**config.mk**
```make
export PLATFORM = asap7
export DESIGN_NAME = key_scan_4x4
export DESIGN_NICKNAME = d
export VERILOG_FILES = /design/src/rtl/key_scan_pkg.sv /design/src/rtl/key_tick_gen.sv /design/src/rtl/key_scan_4x4.sv
export SDC_FILE = /design/constraint.sdc
export NUM_CORES = 1
export LEC_CHECK = 0
export ABC_CLOCK_PERIOD_IN_PS = 1360
export BUFFER_PORTS_ARGS = -buffer_cell BUFx4_ASAP7_75t_R
export CORE_UTILIZATION = 30
export CORNER = WC
export DETAILED_ROUTE_END_ITERATION = 12
export SLEW_MARGIN = 10
export SYNTH_ARGS = -nofsm -noshare
export SYNTH_HDL_FRONTEND = slang
export SYNTH_SLANG_ARGS = --single-unit
```
**constraint.sdc**
```tcl
# times in ps, capacitances in fF
create_clock -name sys_clk -period 1360 [get_ports sys_clk]
set_input_delay 272 -clock sys_clk [delete_from_list [all_inputs] [get_ports sys_clk]]
set_output_delay 272 -clock sys_clk [all_outputs]
set_load 1 [all_outputs]
```
**src/rtl/key_scan_pkg.sv**
```systemverilog
// key_scan_pkg: shared states, idle patterns and encoders for the keypad scanner
package key_scan_pkg;
  typedef enum logic [1:0] {SCAN, DEBOUNCE, HOLD, RELEASE} state_t;
  localparam logic [3:0] COL_INIT = 4'b1110;
  localparam logic [3:0] ROW_IDLE = 4'b1111;
  function automatic logic [1:0] enc4(input logic [3:0] v);
    return v[0] ? 2'd0 : v[1] ? 2'd1 : v[2] ? 2'd2 : 2'd3;
  endfunction
  function automatic logic one_low(input logic [3:0] r);
    logic [3:0] x;
    x = ~r;
    return (x != 4'd0) && ((x & (x - 4'd1)) == 4'd0);
  endfunction
endpackage

```
**src/rtl/key_tick_gen.sv**
```systemverilog
// key_tick_gen: free-running counter producing a one-cycle scan tick every CNT_MAX+1 clocks
module key_tick_gen #(
  parameter logic [15:0] CNT_MAX = 16'd49999
) (
  input  logic sys_clk,
  input  logic sys_rst,
  output logic tick
);
  logic [15:0] cnt_1ms;
  assign tick = cnt_1ms == CNT_MAX;
  always_ff @(posedge sys_clk)
    if (sys_rst) cnt_1ms <= 16'd0;
    else cnt_1ms <= tick ? 16'd0 : cnt_1ms + 16'd1;
endmodule

```
**src/rtl/key_scan_4x4.sv**
```systemverilog
// key_scan_4x4: 4x4 active-low keypad scanner with debounced press code, valid pulse and held flag
module key_scan_4x4
  import key_scan_pkg::*;
#(
  parameter logic [15:0] CNT_MAX = 16'd49999,
  parameter logic [4:0]  DEB_CNT = 5'd20
) (
  input  logic       sys_clk,
  input  logic       sys_rst,
  input  logic [3:0] row_in,
  output logic [3:0] col_out,
  output logic [3:0] key_code,
  output logic       key_valid,
  output logic       key_held
);
  state_t     state, state_n;
  logic       tick;
  logic [3:0] row_m, row_s, row_lat, row_lat_n, col_n, code_n;
  logic [1:0] col_idx, col_idx_n;
  logic [4:0] deb, deb_n, deb_inc;
  logic       valid_n, held_n;
  logic [3:0] col_rot;
  key_tick_gen #(.CNT_MAX(CNT_MAX)) u_tick (.sys_clk(sys_clk), .sys_rst(sys_rst), .tick(tick));
  assign col_rot = {col_out[2:0], col_out[3]};
  assign deb_inc = (deb == DEB_CNT) ? deb : deb + 5'd1;
  always_comb begin
    state_n   = state;
    row_lat_n = row_lat;
    col_idx_n = col_idx;
    deb_n     = deb;
    col_n     = col_out;
    code_n    = key_code;
    held_n    = key_held;
    valid_n   = 1'b0;
    if (tick)
      case (state)
        SCAN:
          if (one_low(row_s)) begin
            row_lat_n = row_s;
            col_idx_n = enc4(~col_out);
            deb_n     = 5'd1;
            state_n   = DEBOUNCE;
          end else col_n = col_rot;
        DEBOUNCE:
          if (row_s == row_lat) begin
            deb_n = deb_inc;
            if (deb_inc == DEB_CNT) begin
              code_n  = {enc4(~row_lat), col_idx};
              valid_n = 1'b1;
              held_n  = 1'b1;
              state_n = HOLD;
            end
          end else begin
            deb_n   = 5'd0;
            state_n = SCAN;
            col_n   = col_rot;
          end
        HOLD:
          if (row_s == ROW_IDLE) begin
            deb_n   = 5'd1;
            state_n = RELEASE;
          end
        RELEASE:
          if (row_s == ROW_IDLE) begin
            deb_n = deb_inc;
            if (deb_inc == DEB_CNT) begin
              held_n  = 1'b0;
              state_n = SCAN;
              col_n   = col_rot;
            end
          end else begin
            deb_n   = 5'd0;
            state_n = HOLD;
          end
        default: state_n = SCAN;
      endcase
  end
  always_ff @(posedge sys_clk)
    if (sys_rst) begin
      state     <= SCAN;
      row_m     <= ROW_IDLE;
      row_s     <= ROW_IDLE;
      row_lat   <= ROW_IDLE;
      col_idx   <= 2'd0;
      deb       <= 5'd0;
      col_out   <= COL_INIT;
      key_code  <= 4'd0;
      key_valid <= 1'b0;
      key_held  <= 1'b0;
    end else begin
      state     <= state_n;
      row_m     <= row_in;
      row_s     <= row_m;
      row_lat   <= row_lat_n;
      col_idx   <= col_idx_n;
      deb       <= deb_n;
      col_out   <= col_n;
      key_code  <= code_n;
      key_valid <= valid_n;
      key_held  <= held_n;
    end
endmodule

```
==> impl_metrics.prom, run 1 <==
# TYPE chip_impl_metric gauge
chip_impl_metric{name="crit_required",unit="ps"} 1427
chip_impl_metric{name="cts_resized",unit=""} 0
chip_impl_metric{name="drt_pre_antenna_iters",unit=""} 2
chip_impl_info{name="critical_path.slowest_cell",value="DFFHQNx1_ASAP7_75t_R"} 1
chip_impl_metric{name="holdPathStages",unit=""} 1
chip_impl_metric{name="ys_types",unit=""} 26
chip_impl_metric{name="power.total",unit="W"} 0.00005320
chip_impl_info{name="layout_commonest_cell",value="DFFHQNx1_ASAP7_75t_R"} 1
chip_impl_metric{name="power_per_cell_area",unit="mW/mm^2"} 1417
chip_impl_metric{name="layout.nets",unit=""} 279
chip_impl_metric{name="clock_tree.htree_level_count",unit=""} 2
chip_impl_info{name="post_synth_main_area_contributors",value="DFFHQNx1_ASAP7_75t_R, NAND2x1_ASAP7_75t_R, AND3x1_ASAP7_75t_R, OR3x1_ASAP7_75t_R, AO21x1_ASAP7_75t_R"} 1
chip_impl_info{name="clock_tree_from_tritoncts",value="built"} 1
chip_impl_metric{name="cts.reportedPaths.clkPinSlew",unit="ps"} 64
chip_impl_info{name="endpoint_kind",value="flop"} 1
chip_impl_metric{name="yosys_warnings",unit=""} 1
chip_impl_info{name="path_type_of_the_worst_setup_path",value="reg2reg"} 1
chip_impl_metric{name="max-cap-violations",unit=""} 0
chip_impl_metric{name="route.detailed.wl_per_inst",unit="um"} 1.455
chip_impl_metric{name="dieHeight",unit="um"} 12.64
chip_impl_metric{name="flow.area_growth_from_synthesis",unit="%"} 10.65
chip_impl_metric{name="dpl.hpwl",unit="um"} 382
chip_impl_metric{name="drt.antenna.violating_nets",unit=""} 0
chip_impl_metric{name="detailedPlace.worstSlack",unit="ps"} 833.4
chip_impl_info{name="crit_top_cell",value="OR5x2_ASAP7_75t_R"} 1
chip_impl_metric{name="r2r_worst_path_depth",unit=""} 6
chip_impl_metric{name="count_of_mapped_cells_out_of_synthesis",unit=""} 264
chip_impl_metric{name="postSynthRegisterBits",unit=""} 47
chip_impl_metric{name="core_area",unit="um^2"} 111.5
chip_impl_info{name="worstPathCellList",value="OR5x2, OR5x2, OR5x2, NOR2x2, XNOR2x1, AND2x4"} 1
chip_impl_metric{name="start_util",unit="%"} 30.45
chip_impl_metric{name="drt_drc_violations_left",unit=""} 0
chip_impl_metric{name="synthesis.area",unit="um^2"} 33.94
chip_impl_metric{name="length_of_routed_m4_wiring",unit="um"} 29
chip_impl_metric{name="final_setup_violating_endpoints",unit=""} 0
chip_impl_metric{name="vias_in_the_first_global_route",unit=""} 1960
chip_impl_info{name="synth_top_area_cell",value="DFFHQNx1_ASAP7_75t_R"} 1
chip_impl_metric{name="worst_clock_skew",unit="ps"} 9.984
chip_impl_metric{name="maxSlewHeadroom",unit="%"} 61.44
chip_impl_info{name="rsz0062_at_grt",value="no"} 1
chip_impl_metric{name="wl_m3",unit="um"} 250
chip_impl_metric{name="hold_bufs_inserted_after_cts",unit=""} 0
chip_impl_metric{name="critical_path_max_stage_delay",unit="ps"} 114
chip_impl_info{name="path_category_of_the_worst_min_delay_check",value="reg2reg"} 1
chip_impl_metric{name="final_hold_vio_count",unit=""} 0
chip_impl_metric{name="tritoncts_num_sinks",unit=""} 47
chip_impl_metric{name="static_power_due_to_leakage",unit="nW"} 474.5
chip_impl_metric{name="final_cycle_share",unit="%"} 39.22
chip_impl_info{name="mostFrequentLayoutCells",value="DFFHQNx1_ASAP7_75t_R, INVx1_ASAP7_75t_R, NAND2x1_ASAP7_75t_R, AND3x1_ASAP7_75t_R, OR3x1_ASAP7_75t_R"} 1
chip_impl_metric{name="fmaxAchievable",unit="GHz"} 1.875
chip_impl_metric{name="drt_iter0_markers",unit=""} 13
chip_impl_info{name="cp-start-kind",value="flop"} 1
chip_impl_metric{name="critical_path_cell_count",unit=""} 6
chip_impl_metric{name="yosys_top_cell_area_share",unit="%"} 40.38
chip_impl_metric{name="ir_worst_vdd",unit="mV"} 0.6319
chip_impl_metric{name="detail_route.vias_per_cell",unit=""} 6.014
chip_impl_metric{name="floorplan.die_area",unit="um^2"} 159.7
chip_impl_metric{name="die_width",unit="um"} 12.64
chip_impl_metric{name="path_max_fanout",unit=""} 5
chip_impl_info{name="cts_root_buf",value="BUFx2_ASAP7_75t_R"} 1
chip_impl_metric{name="postLayoutSetupSlackWorst",unit="ps"} 826.6
chip_impl_metric{name="sequential_area_share_after_synthesis",unit="%"} 40.38
chip_impl_metric{name="cp.arrival",unit="ps"} 600
chip_impl_metric{name="grt_first_pass_wirelength",unit="um"} 862
chip_impl_metric{name="drv_slew",unit=""} 0
chip_impl_metric{name="regToRegSetupSlack",unit="ps"} 827
chip_impl_metric{name="fin_setup_tns",unit="ps"} 0
chip_impl_metric{name="largest_net_degree_at_the_start_of_global_routing",unit=""} 21
chip_impl_metric{name="place_congestion",unit=""} 0.5107
chip_impl_metric{name="drive_above_1_share",unit="%"} 27.74
chip_impl_metric{name="inserted_diodes",unit=""} 0
chip_impl_metric{name="gr-total-overflow",unit=""} 0
chip_impl_metric{name="route.final.wire_length",unit="um"} 512
chip_impl_metric{name="cts.repair_timing.setup_buffer_count",unit=""} 0
chip_impl_info{name="crit_family",value="simple AND/OR/NAND/NOR gates"} 1
chip_impl_metric{name="final_period_minus_worst_setup_slack",unit="ps"} 533.4
chip_impl_metric{name="syn-mean-instance-area",unit="um^2"} 0.1286
chip_impl_info{name="run_status",value="completed"} 1
chip_impl_metric{name="grtUsageTotal",unit="%"} 4.019
chip_impl_metric{name="via_count",unit=""} 2117
chip_impl_metric{name="syn_nets",unit=""} 270
chip_impl_metric{name="buffer_ports.inserted",unit=""} 15
chip_impl_metric{name="placement_rows",unit=""} 39
chip_impl_metric{name="m2_wirelength",unit="um"} 225
chip_impl_metric{name="ctsLongestPathBuffers",unit=""} 2
chip_impl_metric{name="clkLatencyLatePin",unit="ps"} 85
chip_impl_metric{name="critical_path.n_buffers_inverters",unit=""} 0
chip_impl_metric{name="max_slew.worst_pin.slew",unit="ps"} 123.4
chip_impl_metric{name="design.portCount",unit=""} 16
chip_impl_metric{name="cts_made_buffers",unit=""} 5
## sequential cells by signal, indices dropped and copies added (netlist names)
signal and count:
col_idx 2, col_out 4, deb 5, key_code 4, key_held 1, key_valid 1, row_lat 4, row_m 4
row_s 4, state 2, u_tick.cnt_1ms 16
## path summary, 6_finish.rpt
kind                           startpoint                             to
max reg2reg  u_tick.cnt_1ms[0]$_SDFF_PP0_  u_tick.cnt_1ms[15]$_SDFF_PP0_
max          u_tick.cnt_1ms[0]$_SDFF_PP0_  u_tick.cnt_1ms[15]$_SDFF_PP0_
min                   row_m[1]$_SDFF_PP1_            row_s[1]$_SDFF_PP1_
min reg2reg           row_m[1]$_SDFF_PP1_            row_s[1]$_SDFF_PP1_
## logic make-up after synthesis
family,synth area share [%]
xor+xnor,5.241
compound gates,17.57
buf+inv,6.744
flops,40.38
simple gates,30.07
## per-stage QoR
| step | hold slack [ps] | instances | utilization (%) | cell area, um^2 |
|---|---|---|---|---|
| 6_report | 60.92 | 352 | 33.70 | 37.56 |
| 5_1_grt | 58.36 | 352 | 33.70 | 37.56 |
| 4_1_cts | 57.81 | 352 | 33.70 | 37.56 |
| 3_5_place_dp | 67.76 | 344 | 33.02 | 36.80 |
| 3_3_place_gp | 67.66 | 344 | 33.02 | 36.80 |
| 2_1_floorplan | 67.36 | 264 | - | 33.94 |
## metal layers
metal,vias up,share of wire [%],track usage [%]
M7,-,0,0
M6,0,0,0
M5,0,1.4,0.8155
M4,14,5.7,1.579
M3,56,49,7.684
M2,1145,44,9.537
M1,902,-,-
## layout make-up
| type | instances | area, um^2 |
|---|---|---|
| fill | 520 | 73.89 |
| multi-input combinational | 174 | 17.95 |
| sequential | 47 | 13.71 |
| tap | 78 | 2.274 |
| timing repair buffer | 16 | 1.604 |
| inverter | 29 | 1.268 |
| clock buffer | 7 | 0.6853 |
| clock inverter | 1 | 0.07290 |
## cells in the mapped netlist
| library cell | instances |
|---|---|
| AO22x1_ASAP7_75t_R | 1 |
| BUFx2_ASAP7_75t_R | 14 |
| OA21x2_ASAP7_75t_R | 8 |
| OR3x1_ASAP7_75t_R | 17 |
| XNOR2x2_ASAP7_75t_R | 7 |
| XOR2x2_ASAP7_75t_R | 3 |
| AO21x1_ASAP7_75t_R | 16 |
| XNOR2x1_ASAP7_75t_R | 1 |
| INVx1_ASAP7_75t_R | 29 |
| NOR3x1_ASAP7_75t_R | 2 |
| NOR2x2_ASAP7_75t_R | 1 |
| AOI211x1_ASAP7_75t_R | 4 |
| AOI21x1_ASAP7_75t_R | 8 |
| AND2x2_ASAP7_75t_R | 10 |
| OR5x2_ASAP7_75t_R | 3 |
| OAI21x1_ASAP7_75t_R | 10 |
| NAND2x1_ASAP7_75t_R | 25 |
| OR2x2_ASAP7_75t_R | 13 |
| NOR2x1_ASAP7_75t_R | 5 |
| DFFHQNx1_ASAP7_75t_R | 47 |
| AO211x2_ASAP7_75t_R | 1 |
| OR4x1_ASAP7_75t_R | 11 |
| AND2x4_ASAP7_75t_R | 1 |
| AND3x1_ASAP7_75t_R | 21 |
| OA211x2_ASAP7_75t_R | 5 |
| OR5x1_ASAP7_75t_R | 1 |
## power breakdown
group,switching (W),internal (W),leakage (nW)
logic,0.00000158,0.00000147,332
registers,0.000000486,0.0000324,131
clock network,0.0000101,0.00000669,11.9
total,0.0000122,0.0000405,475
Note: power is estimated with default switching activity, not from simulation.
==> run 2, diff against run 1 <==
ABC_CLOCK_PERIOD_IN_PS = 438   (was 1360)
clock period = 438 ps   (was 1360 ps; I/O delays follow)
==> impl_metrics.prom, run 2 (synthesis gave the netlist of run 1 again) <==
# TYPE chip_impl_metric gauge
chip_impl_info{name="layout_commonest_cell",value="BUFx2_ASAP7_75t_R"} 1
chip_impl_metric{name="path_max_fanout",unit=""} 2
chip_impl_metric{name="route.detailed.wl_per_inst",unit="um"} 1.341
chip_impl_metric{name="gr-total-overflow",unit=""} 0
chip_impl_info{name="critical_path.reg2reg.endpoint",value="u_tick.cnt_1ms[15]$_SDFF_PP0_"} 1
chip_impl_info{name="worstPathCellList",value="OR5x2, OR5x2, OR5x2, NOR2x2, XNOR2x1, AND2x4"} 1
chip_impl_info{name="hold_path.startpoint",value="row_in[0]"} 1
chip_impl_metric{name="finish.cell_count_without_fillers",unit=""} 411
chip_impl_metric{name="route.final.wire_length",unit="um"} 551
chip_impl_info{name="run_status",value="finished, violations left"} 1
chip_impl_metric{name="core_area",unit="um^2"} 111.5
chip_impl_metric{name="dieHeight",unit="um"} 12.64
chip_impl_metric{name="largest_register_ffs",unit=""} 16
chip_impl_info{name="path_category_of_the_worst_min_delay_check",value="in2reg"} 1
chip_impl_metric{name="postLayoutSetupSlackWorst",unit="ps"} -25.30
chip_impl_metric{name="holdPathStages",unit=""} 2
chip_impl_metric{name="grt_first_pass_wirelength",unit="um"} 954
chip_impl_info{name="endpoint_kind",value="flop"} 1
chip_impl_metric{name="static_power_due_to_leakage",unit="nW"} 594.3
chip_impl_metric{name="wl_m3",unit="um"} 250
chip_impl_metric{name="cts.reportedPaths.clkPinSlew",unit="ps"} 69
chip_impl_info{name="timing.rr.start",value="u_tick.cnt_1ms[4]$_SDFF_PP0_"} 1
chip_impl_metric{name="crit_required",unit="ps"} 507
chip_impl_metric{name="length_of_routed_m4_wiring",unit="um"} 29
chip_impl_metric{name="floorplan.die_area",unit="um^2"} 159.7
chip_impl_metric{name="final_period_minus_worst_setup_slack",unit="ps"} 463.3
chip_impl_metric{name="drive_above_1_share",unit="%"} 41.44
chip_impl_metric{name="maxSlewHeadroom",unit="%"} 60.36
chip_impl_metric{name="dpl.hpwl",unit="um"} 408.3
chip_impl_metric{name="die_width",unit="um"} 12.64
chip_impl_metric{name="vias_in_the_first_global_route",unit=""} 2196
chip_impl_metric{name="fmaxAchievable",unit="GHz"} 2.158
chip_impl_info{name="mostFrequentLayoutCells",value="BUFx2_ASAP7_75t_R, DFFHQNx1_ASAP7_75t_R, INVx1_ASAP7_75t_R, NAND2x1_ASAP7_75t_R, AND3x1_ASAP7_75t_R"} 1
chip_impl_metric{name="hold_bufs_inserted_after_cts",unit=""} 0
chip_impl_metric{name="ir_worst_vdd",unit="mV"} 1.704
chip_impl_metric{name="r2r_worst_path_depth",unit=""} 6
chip_impl_info{name="crit_top_cell",value="OR5x2_ASAP7_75t_R"} 1
chip_impl_info{name="failed_checks",value="negative setup slack"} 1
chip_impl_metric{name="largest_net_degree_at_the_start_of_global_routing",unit=""} 21
chip_impl_metric{name="drt.antenna.violating_nets",unit=""} 0
chip_impl_metric{name="detail_route.vias_per_cell",unit=""} 5.706
chip_impl_metric{name="final_hold_vio_count",unit=""} 0
chip_impl_metric{name="final_util",unit="%"} 38.27
chip_impl_metric{name="max-cap-violations",unit=""} 0
chip_impl_metric{name="dp.cells",unit=""} 390
chip_impl_info{name="path_type_of_the_worst_setup_path",value="reg2reg"} 1
chip_impl_metric{name="ctsLongestPathBuffers",unit=""} 2
chip_impl_metric{name="final_cycle_share",unit="%"} 105.8
chip_impl_info{name="cts_root_buf",value="BUFx2_ASAP7_75t_R"} 1
chip_impl_metric{name="max_slew.worst_pin.slew",unit="ps"} 126.9
chip_impl_metric{name="drv_slew",unit=""} 0
chip_impl_info{name="crit_family",value="simple AND/OR/NAND/NOR gates"} 1
chip_impl_metric{name="place_congestion",unit=""} 0.5285
chip_impl_metric{name="grtUsageTotal",unit="%"} 4.480
chip_impl_metric{name="cts_made_buffers",unit=""} 5
chip_impl_info{name="holdPathEnd",value="row_m[0]$_SDFF_PP1_"} 1
chip_impl_metric{name="flow.area_growth_from_synthesis",unit="%"} 25.65
chip_impl_metric{name="tritoncts_num_sinks",unit=""} 47
chip_impl_metric{name="critical_path_max_stage_delay",unit="ps"} 92
chip_impl_metric{name="drt_pre_antenna_iters",unit=""} 3
chip_impl_metric{name="critical_path.n_buffers_inverters",unit=""} 0
chip_impl_metric{name="inserted_diodes",unit=""} 0
chip_impl_metric{name="detailedPlace.worstSlack",unit="ps"} -17.72
chip_impl_info{name="rsz0062_at_grt",value="yes"} 1
chip_impl_info{name="clock_tree_from_tritoncts",value="built"} 1
chip_impl_metric{name="placement_rows",unit=""} 39
chip_impl_metric{name="design.portCount",unit=""} 16
chip_impl_metric{name="cp.arrival",unit="ps"} 532
chip_impl_metric{name="layout.nets",unit=""} 338
chip_impl_info{name="cp-start-kind",value="flop"} 1
chip_impl_metric{name="final_setup_violating_endpoints",unit=""} 15
chip_impl_metric{name="hold-worst-slack",unit="ps"} 35.72
chip_impl_metric{name="drt_iter0_markers",unit=""} 54
chip_impl_info{name="critical_path.slowest_cell",value="DFFHQNx1_ASAP7_75t_R"} 1
chip_impl_metric{name="regToRegSetupSlack",unit="ps"} -25
chip_impl_metric{name="via_count",unit=""} 2345
chip_impl_metric{name="buffer_ports.inserted",unit=""} 15
chip_impl_metric{name="clkLatencyLatePin",unit="ps"} 88
chip_impl_info{name="regs_by_ff_count",value="u_tick.cnt_1ms (16), deb (5)"} 1
chip_impl_info{name="register_bank_with_the_most_flops",value="u_tick.cnt_1ms"} 1
chip_impl_metric{name="m2_wirelength",unit="um"} 261
chip_impl_metric{name="clock_tree.htree_level_count",unit=""} 2
chip_impl_metric{name="worst_clock_skew",unit="ps"} 10.40
chip_impl_metric{name="final.fill_count",unit=""} 550
chip_impl_metric{name="power_per_cell_area",unit="mW/mm^2"} 4236
chip_impl_metric{name="start_util",unit="%"} 30.45
chip_impl_metric{name="drt_drc_violations_left",unit=""} 0
## run 2: cell types whose count changed in the layout (fill, tap and decap cells not counted), sizes merged
cell,delta
BUF,+59
## run 2: cell type report
cell class / count / area (um^2) / area share, %
clock buffers: 7 / 0.9185 / 2.154
inverters: 29 / 1.268 / 2.974
clock inverters: 1 / 0.1021 / 0.2393
well taps: 78 / 2.274 / 5.333
multi-input cells: 174 / 18.24 / 42.77
flip-flops and latches: 47 / 13.71 / 32.14
repair buffers: 75 / 6.138 / 14.39
## run 2: through the flow
step | area, um^2 | total power, W | TNS (ps)
floorplan | 34.10 | 0.0001145 | -126.8
global placement | 40.31 | 0.0001184 | -33.29
detailed placement | 40.31 | 0.0001185 | -59.25
CTS | 42.12 | 0.0001823 | -126.6
global route | 42.65 | 0.0001858 | -380.2
finish | 42.65 | 0.0001807 | -153.2
## run 2: how the worst max path moves through the flow
stage	from	to	slack, ps	cells after the start
6_report	u_tick.cnt_1ms[4]$_SDFF_PP0_	u_tick.cnt_1ms[15]$_SDFF_PP0_	-25	6
5_1_grt	u_tick.cnt_1ms[4]$_SDFF_PP0_	u_tick.cnt_1ms[15]$_SDFF_PP0_	-36	6
4_1_cts	u_tick.cnt_1ms[4]$_SDFF_PP0_	u_tick.cnt_1ms[15]$_SDFF_PP0_	-25	6
3_5_place_dp	u_tick.cnt_1ms[1]$_SDFF_PP0_	u_tick.cnt_1ms[15]$_SDFF_PP0_	-18	6
3_3_place_gp	u_tick.cnt_1ms[4]$_SDFF_PP0_	u_tick.cnt_1ms[15]$_SDFF_PP0_	-15	6
2_1_floorplan	u_tick.cnt_1ms[0]$_SDFF_PP0_	u_tick.cnt_1ms[15]$_SDFF_PP0_	-61	6
## run 2: what timing repair did
item,4_1_cts,5_1_grt
setup buffers,7,6
setup endpoints to repair,20,24
resized for setup,10,2
pin swaps,16,12
## run 2: power by group
part           leakage, nW  internal (W)   total, W  switching [W]
combinational          445    0.00000705  0.0000138     0.00000630
sequential             131      0.000101   0.000102     0.00000105
clock                 18.3     0.0000317  0.0000651      0.0000334
total                  594      0.000139   0.000181      0.0000408
## run 2: metal layers
| metal | vias to the layer above | part of all wire, % | global-route usage (%) |
|---|---|---|---|
| M4 | 14 | 5.3 | 1.480 |
| M5 | 0 | 1.6 | 1.172 |
| M2 | 1233 | 47 | 11.12 |
| M7 | - | 0 | 0 |
| M1 | 1021 | - | - |
| M3 | 77 | 45 | 8.192 |
| M6 | 0 | 0 | 0 |
==> run 3, diff against run 2 <==
SKIP_LAST_GASP = 1   (was not set)
==> impl_metrics.prom, run 3 (synthesis gave the netlist of run 1 again) <==
# TYPE chip_impl_metric gauge
chip_impl_metric{name="drv_slew",unit=""} 0
chip_impl_metric{name="dieHeight",unit="um"} 12.64
chip_impl_metric{name="dpl.hpwl",unit="um"} 408.3
chip_impl_info{name="holdPathEnd",value="row_m[0]$_SDFF_PP1_"} 1
chip_impl_metric{name="tritoncts_num_sinks",unit=""} 47
chip_impl_metric{name="core_area",unit="um^2"} 111.5
chip_impl_metric{name="final_setup_violating_endpoints",unit=""} 15
chip_impl_metric{name="route.detailed.wl_per_inst",unit="um"} 1.341
chip_impl_info{name="critical_path.reg2reg.endpoint",value="u_tick.cnt_1ms[15]$_SDFF_PP0_"} 1
chip_impl_metric{name="dp.cells",unit=""} 390
chip_impl_metric{name="max_slew.worst_pin.slew",unit="ps"} 126.9
chip_impl_metric{name="ir_worst_vdd",unit="mV"} 1.702
chip_impl_metric{name="clkLatencyLatePin",unit="ps"} 88
chip_impl_metric{name="buffer_ports.inserted",unit=""} 15
chip_impl_metric{name="gr-total-overflow",unit=""} 0
chip_impl_metric{name="grt_first_pass_wirelength",unit="um"} 956
chip_impl_metric{name="sw_frac_of_total",unit="%"} 22.56
chip_impl_metric{name="drt_pre_antenna_iters",unit=""} 3
chip_impl_metric{name="cellInternalPower",unit="W"} 0.0001393
chip_impl_metric{name="place_congestion",unit=""} 0.5285
chip_impl_metric{name="power.total",unit="W"} 0.0001806
chip_impl_metric{name="cts.reportedPaths.clkPinSlew",unit="ps"} 69
chip_impl_info{name="timing.rr.start",value="u_tick.cnt_1ms[4]$_SDFF_PP0_"} 1
chip_impl_metric{name="hold_bufs_inserted_after_cts",unit=""} 0
chip_impl_info{name="register_bank_with_the_most_flops",value="u_tick.cnt_1ms"} 1
chip_impl_metric{name="detailedPlace.worstSlack",unit="ps"} -17.72
chip_impl_metric{name="largest_net_degree_at_the_start_of_global_routing",unit=""} 21
chip_impl_info{name="hold_path.startpoint",value="row_in[0]"} 1
chip_impl_metric{name="ctsLongestPathBuffers",unit=""} 2
chip_impl_metric{name="layout.cell_area.non_filler",unit="um^2"} 42.65
chip_impl_metric{name="postLayoutSetupSlackWorst",unit="ps"} -25.37
chip_impl_metric{name="layout.nets",unit=""} 338
chip_impl_metric{name="floorplan.die_area",unit="um^2"} 159.7
chip_impl_metric{name="grtUsageTotal",unit="%"} 4.489
chip_impl_metric{name="p_comb_share",unit="%"} 7.6
chip_impl_metric{name="power_per_cell_area",unit="mW/mm^2"} 4235
chip_impl_info{name="layout_commonest_cell",value="BUFx2_ASAP7_75t_R"} 1
chip_impl_metric{name="cp.arrival",unit="ps"} 532
chip_impl_info{name="cp-start-kind",value="flop"} 1
chip_impl_metric{name="seqCellArea",unit="um^2"} 13.71
chip_impl_metric{name="postPlaceCellArea",unit="um^2"} 40.31
chip_impl_metric{name="static_power_due_to_leakage",unit="nW"} 594.3
chip_impl_info{name="run_status",value="finished, violations left"} 1
chip_impl_metric{name="fmaxAchievable",unit="GHz"} 2.158
chip_impl_metric{name="start_util",unit="%"} 30.45
chip_impl_metric{name="final_period_minus_worst_setup_slack",unit="ps"} 463.4
chip_impl_metric{name="sequentialPowerShare",unit="%"} 56.3
chip_impl_metric{name="final_cycle_share",unit="%"} 105.8
chip_impl_metric{name="worst_clock_skew",unit="ps"} 10.32
chip_impl_metric{name="drive_above_1_share",unit="%"} 41.44
chip_impl_info{name="mostFrequentLayoutCells",value="BUFx2_ASAP7_75t_R, DFFHQNx1_ASAP7_75t_R, INVx1_ASAP7_75t_R, NAND2x1_ASAP7_75t_R, AND3x1_ASAP7_75t_R"} 1
chip_impl_info{name="rsz0062_at_grt",value="yes"} 1
chip_impl_metric{name="crit_required",unit="ps"} 507
chip_impl_info{name="clock_tree_from_tritoncts",value="built"} 1
chip_impl_metric{name="finish.cell_count_without_fillers",unit=""} 411
chip_impl_metric{name="multi_input_comb_area",unit="um^2"} 18.24
chip_impl_metric{name="holdPathStages",unit=""} 2
chip_impl_info{name="path_type_of_the_worst_setup_path",value="reg2reg"} 1
chip_impl_metric{name="max-cap-violations",unit=""} 0
chip_impl_info{name="regs_by_ff_count",value="u_tick.cnt_1ms (16), deb (5)"} 1
chip_impl_metric{name="drt.antenna.violating_nets",unit=""} 0
chip_impl_metric{name="via_count",unit=""} 2339
chip_impl_metric{name="vias_in_the_first_global_route",unit=""} 2199
chip_impl_metric{name="detail_route.vias_per_cell",unit=""} 5.691
chip_impl_info{name="endpoint_kind",value="flop"} 1
chip_impl_metric{name="largest_register_ffs",unit=""} 16
chip_impl_metric{name="inserted_diodes",unit=""} 0
chip_impl_metric{name="drt_drc_violations_left",unit=""} 0
chip_impl_metric{name="drt_iter0_markers",unit=""} 60
chip_impl_metric{name="final.fill_count",unit=""} 550
chip_impl_metric{name="path_max_fanout",unit=""} 2
chip_impl_info{name="path_category_of_the_worst_min_delay_check",value="in2reg"} 1
chip_impl_metric{name="flow.area_growth_from_synthesis",unit="%"} 25.65
chip_impl_metric{name="final_hold_vio_count",unit=""} 0
chip_impl_metric{name="regToRegSetupSlack",unit="ps"} -25
chip_impl_info{name="failed_checks",value="negative setup slack"} 1
chip_impl_metric{name="route.final.wire_length",unit="um"} 551
chip_impl_metric{name="die_width",unit="um"} 12.64
chip_impl_metric{name="switching_power",unit="W"} 0.00004074
chip_impl_metric{name="final_util",unit="%"} 38.27
chip_impl_metric{name="design.portCount",unit=""} 16
chip_impl_metric{name="clock_power_share",unit="%"} 36.0
chip_impl_metric{name="cts_made_buffers",unit=""} 5
chip_impl_info{name="cts_root_buf",value="BUFx2_ASAP7_75t_R"} 1
chip_impl_metric{name="r2r_worst_path_depth",unit=""} 6
chip_impl_metric{name="clock_tree.htree_level_count",unit=""} 2
chip_impl_metric{name="maxSlewHeadroom",unit="%"} 60.36
chip_impl_metric{name="placement_rows",unit=""} 39
==> run 3: cell counts in the layout (fill, tap and decap cells not counted) <==
Identical to the previous run, type by type.
==> run 3: power by group through the flow <==
stage                      logic [W]  clock network (W)  registers (W)
after floorplan           0.00000847                  0       0.000106
final                      0.0000138          0.0000651       0.000102
after detailed placement   0.0000125                  0       0.000106
after CTS                  0.0000137          0.0000668       0.000102
after global routing       0.0000145          0.0000694       0.000102
after global placement     0.0000125                  0       0.000106
==> run 3: worst max-delay path, cell delays in order (launching register included) <==
cell                  delay [ps]
DFFHQNx1_ASAP7_75t_R          92
OR5x2_ASAP7_75t_R             91
OR5x2_ASAP7_75t_R             91
OR5x2_ASAP7_75t_R             86
NOR2x2_ASAP7_75t_R            21
XNOR2x1_ASAP7_75t_R           34
AND2x4_ASAP7_75t_R            32
==> run 3: what timing repair did <==
action                                  CTS  global route
gates resized for setup                   9             3
endpoints found under the setup margin   20            24
pin swaps                                13            14
setup buffers                             7             6
==> run 3: worst max-delay path by stage <==
stage                                            start                       endpoint  slack [ps]  cells past startpoint
after global placement    u_tick.cnt_1ms[4]$_SDFF_PP0_  u_tick.cnt_1ms[15]$_SDFF_PP0_         -15                      6
after floorplan           u_tick.cnt_1ms[0]$_SDFF_PP0_  u_tick.cnt_1ms[15]$_SDFF_PP0_         -61                      6
after global routing      u_tick.cnt_1ms[4]$_SDFF_PP0_  u_tick.cnt_1ms[15]$_SDFF_PP0_         -36                      6
after detailed placement  u_tick.cnt_1ms[1]$_SDFF_PP0_  u_tick.cnt_1ms[15]$_SDFF_PP0_         -18                      6
after CTS                 u_tick.cnt_1ms[4]$_SDFF_PP0_  u_tick.cnt_1ms[15]$_SDFF_PP0_         -25                      6
final                     u_tick.cnt_1ms[4]$_SDFF_PP0_  u_tick.cnt_1ms[15]$_SDFF_PP0_         -25                      6
==> run 3: cell type report <==
class / count / area share [%]
Tap cell: 78 / 5.333
Clock buffer: 7 / 2.154
Timing Repair Buffer: 75 / 14.39
Sequential cell: 47 / 32.14
Multi-Input combinational cell: 174 / 42.77
Inverter: 29 / 2.974
Clock inverter: 1 / 0.2393
==> run 3: routing by layer <==
| layer | GRT usage (%) | wire [um] | part of all wire, % |
|---|---|---|---|
| M4 | 1.480 | 28 | 5.1 |
| M2 | 11.17 | 263 | 48 |
| M5 | 1.172 | 9 | 1.6 |
| M7 | 0 | 0 | 0 |
| M6 | 0 | 0 | 0 |
| M3 | 8.192 | 250 | 45 |
==> run 3: per-stage QoR <==
| step | setup TNS, ps | hold WS (ps) |
|---|---|---|
| 2_1_floorplan | -126.8 | 67.36 |
| 3_3_place_gp | -33.29 | 67.71 |
| 3_5_place_dp | -59.25 | 67.74 |
| 4_1_cts | -128.4 | 30.23 |
| 5_1_grt | -380.2 | 23.61 |
| 6_report | -152.7 | 35.71 |
